<file path="src/rtl/axi_wr_lim_pkg.sv">
// Shared types, widths and AXI encodings for the AXI write-flood limiter.
package axi_wr_lim_pkg;

    localparam int unsigned OT_W    = 8;
    localparam int unsigned BUD_W   = 16;
    localparam int unsigned STAT_W  = 32;
    localparam int unsigned LEN_W   = 8;
    localparam int unsigned BEATS_W = LEN_W + 1;

    typedef enum logic [1:0] {
        OPEN         = 2'd0,
        LIMIT_OT     = 2'd1,
        LIMIT_BUDGET = 2'd2
    } throttle_state_e;

    localparam logic [1:0] BURST_FIXED = 2'b00;
    localparam logic [1:0] BURST_INCR  = 2'b01;
    localparam logic [1:0] BURST_WRAP  = 2'b10;

    localparam logic [1:0] RESP_OKAY   = 2'b00;
    localparam logic [1:0] RESP_EXOKAY = 2'b01;
    localparam logic [1:0] RESP_SLVERR = 2'b10;
    localparam logic [1:0] RESP_DECERR = 2'b11;

    // Beats in a burst: AxLEN + 1, widened so len=255 gives 256.
    function automatic logic [BEATS_W-1:0] burst_beats(input logic [LEN_W-1:0] len);
        return BEATS_W'(len) + BEATS_W'(1);
    endfunction

endpackage

</file>
<file path="src/rtl/axi_wr_token_bucket.sv">
// Per-window beat budget: free-running window counter, reload on wrap, consume on AW.
module axi_wr_token_bucket
    import axi_wr_lim_pkg::*;
#(
    parameter int unsigned BEAT_BUDGET   = 512,
    parameter int unsigned WINDOW_CYCLES = 4096
) (
    input  logic             clk,
    input  logic             rst_n,
    input  logic             consume,
    input  logic [LEN_W-1:0] awlen,
    output logic [BUD_W-1:0] budget_left,
    output logic             budget_ok_c
);

    localparam int unsigned WIN_W = $clog2(WINDOW_CYCLES);
    localparam int unsigned CMP_W = BUD_W + 1;
    localparam logic [WIN_W-1:0] WIN_LAST = WIN_W'(WINDOW_CYCLES - 1);
    localparam logic [BUD_W-1:0] BUD_FULL = BUD_W'(BEAT_BUDGET);

    logic [WIN_W-1:0]   win_q;
    logic [BEATS_W-1:0] beats;
    logic [BUD_W-1:0]   base;
    logic [BUD_W-1:0]   budget_d;
    logic               wrap;

    // Wrap-cycle handshakes consume from the fresh budget, not the old one.
    always_comb begin
        beats       = burst_beats(awlen);
        wrap        = (win_q == WIN_LAST);
        budget_ok_c = (CMP_W'(budget_left) >= CMP_W'(beats));
        base        = wrap ? BUD_FULL : budget_left;
        budget_d    = consume ? (base - BUD_W'(beats)) : base;
    end

    always_ff @(posedge clk or negedge rst_n) begin
        if (!rst_n) begin
            win_q       <= '0;
            budget_left <= BUD_FULL;
        end else begin
            win_q       <= wrap ? '0 : (win_q + WIN_W'(1));
            budget_left <= budget_d;
        end
    end

endmodule

</file>
<file path="src/rtl/axi_wr_flood_limiter.sv">
// AXI4 write-channel regulator: caps outstanding writes and per-window beats,
// keeps W behind its AW, and flags sustained AW blocking as a flood.
module axi_wr_flood_limiter
    import axi_wr_lim_pkg::*;
#(
    parameter int unsigned ADDR_W          = 32,
    parameter int unsigned DATA_W          = 32,
    parameter int unsigned ID_W            = 4,
    parameter int unsigned MAX_OUTSTANDING = 4,
    parameter int unsigned BEAT_BUDGET     = 512,
    parameter int unsigned WINDOW_CYCLES   = 4096,
    parameter int unsigned FLOOD_THRESH    = 64
) (
    input  logic                  clk_100MHz,
    input  logic                  reset_rtl_0,

    input  logic [ID_W-1:0]       s_awid,
    input  logic [ADDR_W-1:0]     s_awaddr,
    input  logic [7:0]            s_awlen,
    input  logic [2:0]            s_awsize,
    input  logic [1:0]            s_awburst,
    input  logic                  s_awvalid,
    output logic                  s_awready,

    output logic [ID_W-1:0]       m_awid,
    output logic [ADDR_W-1:0]     m_awaddr,
    output logic [7:0]            m_awlen,
    output logic [2:0]            m_awsize,
    output logic [1:0]            m_awburst,
    output logic                  m_awvalid,
    input  logic                  m_awready,

    input  logic [DATA_W-1:0]     s_wdata,
    input  logic [DATA_W/8-1:0]   s_wstrb,
    input  logic                  s_wlast,
    input  logic                  s_wvalid,
    output logic                  s_wready,

    output logic [DATA_W-1:0]     m_wdata,
    output logic [DATA_W/8-1:0]   m_wstrb,
    output logic                  m_wlast,
    output logic                  m_wvalid,
    input  logic                  m_wready,

    input  logic [ID_W-1:0]       m_bid,
    input  logic [1:0]            m_bresp,
    input  logic                  m_bvalid,
    output logic                  m_bready,

    output logic [ID_W-1:0]       s_bid,
    output logic [1:0]            s_bresp,
    output logic                  s_bvalid,
    input  logic                  s_bready,

    input  logic                  clr_stats,
    output logic [1:0]            throttle_state,
    output logic [OT_W-1:0]       outstanding_cnt,
    output logic [BUD_W-1:0]      budget_left,
    output logic [STAT_W-1:0]     throttle_cycles,
    output logic                  flood_flag
);

    localparam int unsigned RUN_W = $clog2(FLOOD_THRESH + 1);
    localparam logic [RUN_W-1:0] RUN_MAX = RUN_W'(FLOOD_THRESH);
    localparam logic [OT_W-1:0]  OT_MAX  = OT_W'(MAX_OUTSTANDING);

    logic              ot_full_c;
    logic              budget_ok_c;
    logic              allow_c;
    logic              w_open_c;
    logic              aw_hs_c;
    logic              wlast_hs_c;
    logic              b_hs_c;
    logic              blocked_c;

    logic [OT_W-1:0]   wpend_q;
    logic [OT_W-1:0]   wpend_d;
    logic [OT_W-1:0]   ot_d;
    throttle_state_e   state_q;
    throttle_state_e   state_d;
    logic [RUN_W-1:0]  run_q;
    logic [RUN_W-1:0]  run_d;
    logic [STAT_W-1:0] thr_d;
    logic              flood_d;

    assign m_awid    = s_awid;
    assign m_awaddr  = s_awaddr;
    assign m_awlen   = s_awlen;
    assign m_awsize  = s_awsize;
    assign m_awburst = s_awburst;
    assign m_wdata   = s_wdata;
    assign m_wstrb   = s_wstrb;
    assign m_wlast   = s_wlast;
    assign s_bid     = m_bid;
    assign s_bresp   = m_bresp;
    assign s_bvalid  = m_bvalid;
    assign m_bready  = s_bready;

    // Handshake gating; reset low forces every gated valid/ready to 0.
    assign ot_full_c  = (outstanding_cnt >= OT_MAX);
    assign allow_c    = !ot_full_c && budget_ok_c;
    assign m_awvalid  = reset_rtl_0 & s_awvalid & allow_c;
    assign s_awready  = reset_rtl_0 & m_awready & allow_c;
    assign w_open_c   = reset_rtl_0 & (wpend_q != '0);
    assign m_wvalid   = s_wvalid & w_open_c;
    assign s_wready   = m_wready & w_open_c;

    assign aw_hs_c    = s_awvalid & s_awready;
    assign wlast_hs_c = s_wvalid & s_wready & s_wlast;
    assign b_hs_c     = m_bvalid & s_bready & (outstanding_cnt != '0);
    assign blocked_c  = s_awvalid & ~allow_c;
    assign throttle_state = state_q;

    axi_wr_token_bucket #(
        .BEAT_BUDGET   (BEAT_BUDGET),
        .WINDOW_CYCLES (WINDOW_CYCLES)
    ) u_bucket (
        .clk         (clk_100MHz),
        .rst_n       (reset_rtl_0),
        .consume     (aw_hs_c),
        .awlen       (s_awlen),
        .budget_left (budget_left),
        .budget_ok_c (budget_ok_c)
    );

    always_comb begin
        ot_d    = outstanding_cnt;
        wpend_d = wpend_q;
        state_d = OPEN;
        thr_d   = throttle_cycles;
        run_d   = run_q;
        flood_d = flood_flag;

        case ({aw_hs_c, b_hs_c})
            2'b10:   ot_d = outstanding_cnt + OT_W'(1);
            2'b01:   ot_d = outstanding_cnt - OT_W'(1);
            default: ot_d = outstanding_cnt;
        endcase

        case ({aw_hs_c, wlast_hs_c})
            2'b10:   wpend_d = wpend_q + OT_W'(1);
            2'b01:   wpend_d = wpend_q - OT_W'(1);
            default: wpend_d = wpend_q;
        endcase

        if (s_awvalid && ot_full_c) begin
            state_d = LIMIT_OT;
        end else if (s_awvalid && !budget_ok_c) begin
            state_d = LIMIT_BUDGET;
        end

        // Clear beats a coincident blocked cycle.
        if (clr_stats) begin
            thr_d   = '0;
            run_d   = '0;
            flood_d = 1'b0;
        end else if (blocked_c) begin
            if (throttle_cycles != '1) begin
                thr_d = throttle_cycles + STAT_W'(1);
            end
            if (run_q != RUN_MAX) begin
                run_d = run_q + RUN_W'(1);
            end
            if (run_d >= RUN_MAX) begin
                flood_d = 1'b1;
            end
        end else begin
            run_d = '0;
        end
    end

    always_ff @(posedge clk_100MHz or negedge reset_rtl_0) begin
        if (!reset_rtl_0) begin
            outstanding_cnt <= '0;
            wpend_q         <= '0;
            state_q         <= OPEN;
            throttle_cycles <= '0;
            run_q           <= '0;
            flood_flag      <= 1'b0;
        end else begin
            outstanding_cnt <= ot_d;
            wpend_q         <= wpend_d;
            state_q         <= state_d;
            throttle_cycles <= thr_d;
            run_q           <= run_d;
            flood_flag      <= flood_d;
        end
    end

endmodule
</file>
<file path="config.mk">
export PLATFORM = asap7
export DESIGN_NAME = axi_wr_flood_limiter
export DESIGN_NICKNAME = d
export VERILOG_FILES = /design/src/rtl/axi_wr_lim_pkg.sv /design/src/rtl/axi_wr_token_bucket.sv /design/src/rtl/axi_wr_flood_limiter.sv
export SDC_FILE = /design/constraint.sdc
export NUM_CORES = 1
export LEC_CHECK = 0
export ABC_AREA = 0
export BUFFER_PORTS_ARGS = -buffer_cell BUFx2_ASAP7_75t_R
export CORE_MARGIN = 1.5
export CORE_UTILIZATION = 56
export CORNER = WC
export DETAILED_ROUTE_END_ITERATION = 8
export PLACE_DENSITY = 0.91
export SKIP_CTS_REPAIR_TIMING = 1
export SLEW_MARGIN = 10
export SYNTH_ARGS = -nofsm -noshare
export SYNTH_HDL_FRONTEND = slang
export SYNTH_SLANG_ARGS = --single-unit
</file>
<file path="constraint.sdc">
# times in ps, capacitances in fF
create_clock -name clk_100MHz -period 1700 [get_ports clk_100MHz]
set_input_delay 170 -clock clk_100MHz [delete_from_list [all_inputs] [get_ports clk_100MHz]]
set_output_delay 170 -clock clk_100MHz [all_outputs]
set_load 2 [all_outputs]
</file>
==> reports/results.tsv <==
stage	metric	value	unit
run_status	status	complete, no violations	
cells_and_area	most frequent cells in the layout	BUFx2 (92), INVx1 (87), DFFASRHQNx1 (86), TIEHIx1 (86), AND3x1 (46)	
pwr	worst vdd ir	0.3951	mV
setup_path	Req. time, crit path	1530	ps
synthesis	cell taking the most area after synthesis	DFFASRHQNx1	
cells_and_area	P&R area growth vs syn	6.379	%
clocking	Root Buffer	BUFx4	
setup_path	CP cell instances	BUFx2, AND4x1, NAND2x1, AND2x2, OR5x1, AO22x1, AO21x1, BUFx2, AND3x1, BUFx2	
synthesis	Mean Syn Cell Area	0.1309	um^2
floorplan	Starting Density	56.70	%
setup_path	cell family with most CP delay	simple AND/OR/NAND/NOR gates	
detailed_routing	Routed WL per cell	1.943	um
placed_design	post-DP HPWL	1.252	mm
synthesis	Syn Inst Count	674	
setup_path	Worst R2R Path Depth	12	
min_path	HP Class	flop to flop	
cells_and_area	Core Util, Final	60.32	%
detailed_routing	DRT Wirelength	1.626	mm
sta	fmax	1079	MHz
sta	final hold viol count	0	
sta	Slew Viols, Final	0	
setup_path	critical path buffer and inverter count	3	
pwr	Int Power	0.06231	mW
pwr	Logic pwr share	25.3	%
setup_path	most frequent CP cell	BUFx2	
setup_path	Critical Path Source	s_awlen[1]	
placed_design	Setup WS pre-CTS	687.1	ps
grt	vias in the first global route	5453	
floorplan	DIE HEIGHT	15.55	um
cells_and_area	Seq. cell area	32.60	um^2
pwr	Cell Pwr Density	1034	nW/um^2
synthesis	flops & latches, synth	86	
sta	crit path time final	926.8	ps
synthesis	Synth async-reset ratio	100.0	%
clocking	htree depth	3	
detailed_routing	Initial DRC Count	138	
pwr	clock share of power	32.8	%
setup_path	worst reg2reg startpoint	u_bucket.win_q[0]	
clocking	total CTS buffers	9	
setup_path	crit end category	primary output	
floorplan	row count	46	
cells_and_area	commonest non-fill, non-tap cell in the layout	BUFx2	
setup_path	Critical Path Fanout Max	16	
detailed_routing	Vias	5960	
clocking	TritonCTS clock tree	done	
grt	GR M4 Demand/Resource	2.673	%
grt	GRT M3 Usage	16.44	%
setup_path	CP max stage cell	AND4x1	
placed_design	IO Port Bufs	91	
setup_path	CP Class	primary input to primary output	
synthesis	Synth area leaders	DFFASRHQNx1 (37%), BUFx2 (9.6%), XNOR2x2 (6.9%)	
sta	slew of the pin with the lowest slew margin	193.5	ps
grt	GRT Overall Usage	8.106	%
synthesis	area of the mapped netlist	88.22	um^2
cells_and_area	Fillers	771	
setup_path	Critical R2R Capture	u_bucket.budget_left[14]	
setup_path	crit start category	primary input	
synthesis	Distinct cells, synth	41	
pwr	total power	0.09707	mW
clocking	Clock Tree Buf Depth	2	
setup_path	worst path arrival time	757	ps
sta	Setup WS post-layout	773.2	ps
detailed_routing	post-detailed-route count of antenna-violating nets	0	
clocking	Clock Sinks	86	
grt	largest net degree at the start of global routing	51	
synthesis	sequential share of the synthesized area	36.95	%
cells_and_area	# diodes	0	
grt	grt ovf	0	
sta	final setup vio count	0	
cells_and_area	share of cells above drive strength 1	33.96	%
floorplan	core footprint	155.6	um^2
sta	period utilization	54.52	%
pwr	sequential fraction of design power	42.0	%
sta	Slew HR	39.52	%
sta	setup TNS	0	ps
synthesis	share of the synthesized area in the top cell type	36.95	%
cells_and_area	Multi-input gate area	42.15	um^2
detailed_routing	drt first pass iters	4	
detailed_routing	post-route DRC violation count	0	
setup_path	WP depth	10	
setup_path	reg2reg setup slack	783	ps
floorplan	die area	241.8	um^2
run	Max Cap Viol	0	
placed_design	RD Place Congestion	0.5715	
sta	skew final	8.202	ps
pwr	Sw Share	34.75	%
floorplan	chip width	15.55	um
cells_and_area	Final #Nets	845	
pwr	P_leak	1032	nW
setup_path	worst setup path end	m_awvalid	
synthesis	most used flip-flop cell after synthesis	DFFASRHQNx1	
synthesis	Ys Warns	1	
floorplan	I/O pins	258	
grt	GR peak layer	M2	
clocking	Worst-path clk slew	40	ps
sta	RSZ-0062 raised after global routing	false	
detailed_routing	Vias/cell	7.121	
grt	global-route wire length before repair	2.616	mm
setup_path	crit-path max cell delay	119	ps
pwr	P_sw	0.03373	mW
sta	final hold slack	90.35	ps
clocking	Skew-Pair Late Insertion Delay	97	ps
grt	M2 usage	17.60	%
## cells by family (layout without fill, tap and decap cells)
kind of cell             after synthesis  in the layout  share of synthesized area, %
buffers and inverters                211            197                         15.22
adder cells (fa/ha/maj)                6              6                         1.223
AND/OR/NAND/NOR                      202            202                         21.48
flip-flops                            86             86                         36.95
AO/OA/AOI/OAI                        115            115                         15.42
XOR/XNOR                              53             53                         9.651
other                                  1             86                       0.04958
## synthesized netlist by cell type, types with 2 or more instances
| cell type | number |
|---|---|
| AND2x2 | 27 |
| AND3x1 | 46 |
| AND4x1 | 19 |
| AND5x1 | 4 |
| AO211x2 | 2 |
| AO21x1 | 25 |
| AO22x1 | 2 |
| AO31x2 | 4 |
| AO32x1 | 7 |
| AOI21x1 | 7 |
| AOI221x1 | 3 |
| AOI22x1 | 2 |
| BUFx2 | 116 |
| BUFx6f | 8 |
| DFFASRHQNx1 | 86 |
| FAx1 | 4 |
| INVx1 | 87 |
| MAJx2 | 2 |
| NAND2x1 | 29 |
| NAND3x1 | 2 |
| NOR2x1 | 16 |
| NOR3x1 | 3 |
| OA211x2 | 14 |
| OA21x2 | 21 |
| OAI21x1 | 23 |
| OAI22x1 | 2 |
| OR2x2 | 11 |
| OR2x4 | 2 |
| OR3x1 | 26 |
| OR4x1 | 5 |
| OR4x2 | 5 |
| OR5x1 | 5 |
| XNOR2x2 | 38 |
| XOR2x2 | 14 |
## registers in the layout (all words and copies together), names as in the netlist
name and cells:
outstanding_cnt 8, throttle_cycles 32, flood_flag 1, throttle_state 2, run_q 7, u_bucket.budget_left 16
u_bucket.win_q 12, wpend_q 8
## how the worst min path moves through the flow
stage	startpoint	to	slack (ps)	cells after the start
after CTS	clr_stats	throttle_cycles[31]	89	2
after detailed placement	throttle_cycles[15]	throttle_cycles[15]	91	1
after global placement	throttle_cycles[15]	throttle_cycles[15]	90	1
final	throttle_cycles[31]	throttle_cycles[31]	90	1
after global routing	clr_stats	throttle_cycles[31]	86	2
after floorplan	throttle_cycles[31]	throttle_cycles[31]	85	1
## routing by layer
metal	share of wire (%)	up-vias	routed length [um]
M2	34	3170	560
M6	0.55	0	9
M5	3.9	60	63
M7	0	-	0
M4	11	151	186
M1	-	2184	-
M3	50	395	806
## metrics by stage
stage	cell area, um^2	std cells
after floorplan	91.94	759
after CTS	93.85	837
final	93.85	837
after global routing	93.85	837
after detailed placement	91.90	821
after global placement	91.90	821
## worst reg2reg max path, stage delays in order (launching register included)
cell	delay, ps
DFFASRHQNx1	122
OR5x1	106
OR5x1	128
OR2x2	94
NAND2x1	54
FAx1	68
FAx1	56
INVx1	31
AO32x1	58
AOI22x1	35
MAJx2	54
AND4x1	52
XNOR2x2	37
## final cells by class
cell class	count	share of cell area, %
repair buffers	94	7.348
inverters	87	4.055
tie cells	86	4.008
flip-flops and latches	86	34.74
multi-input cells	376	44.91
clock inverters	3	0.2952
well taps	92	2.858
clock buffers	13	1.787
## power by group through the flow
stage / clock, mW / sequential (mW) / combinational (mW)
2_1_floorplan: 0 / 0.0410 / 0.0233
3_3_place_gp: 0 / 0.0417 / 0.0241
3_5_place_dp: 0 / 0.0417 / 0.0244
4_1_cts: 0.0320 / 0.0407 / 0.0244
5_1_grt: 0.0333 / 0.0411 / 0.0258
6_report: 0.0318 / 0.0407 / 0.0245
No activity file was read; power rests on OpenSTA's default activity.
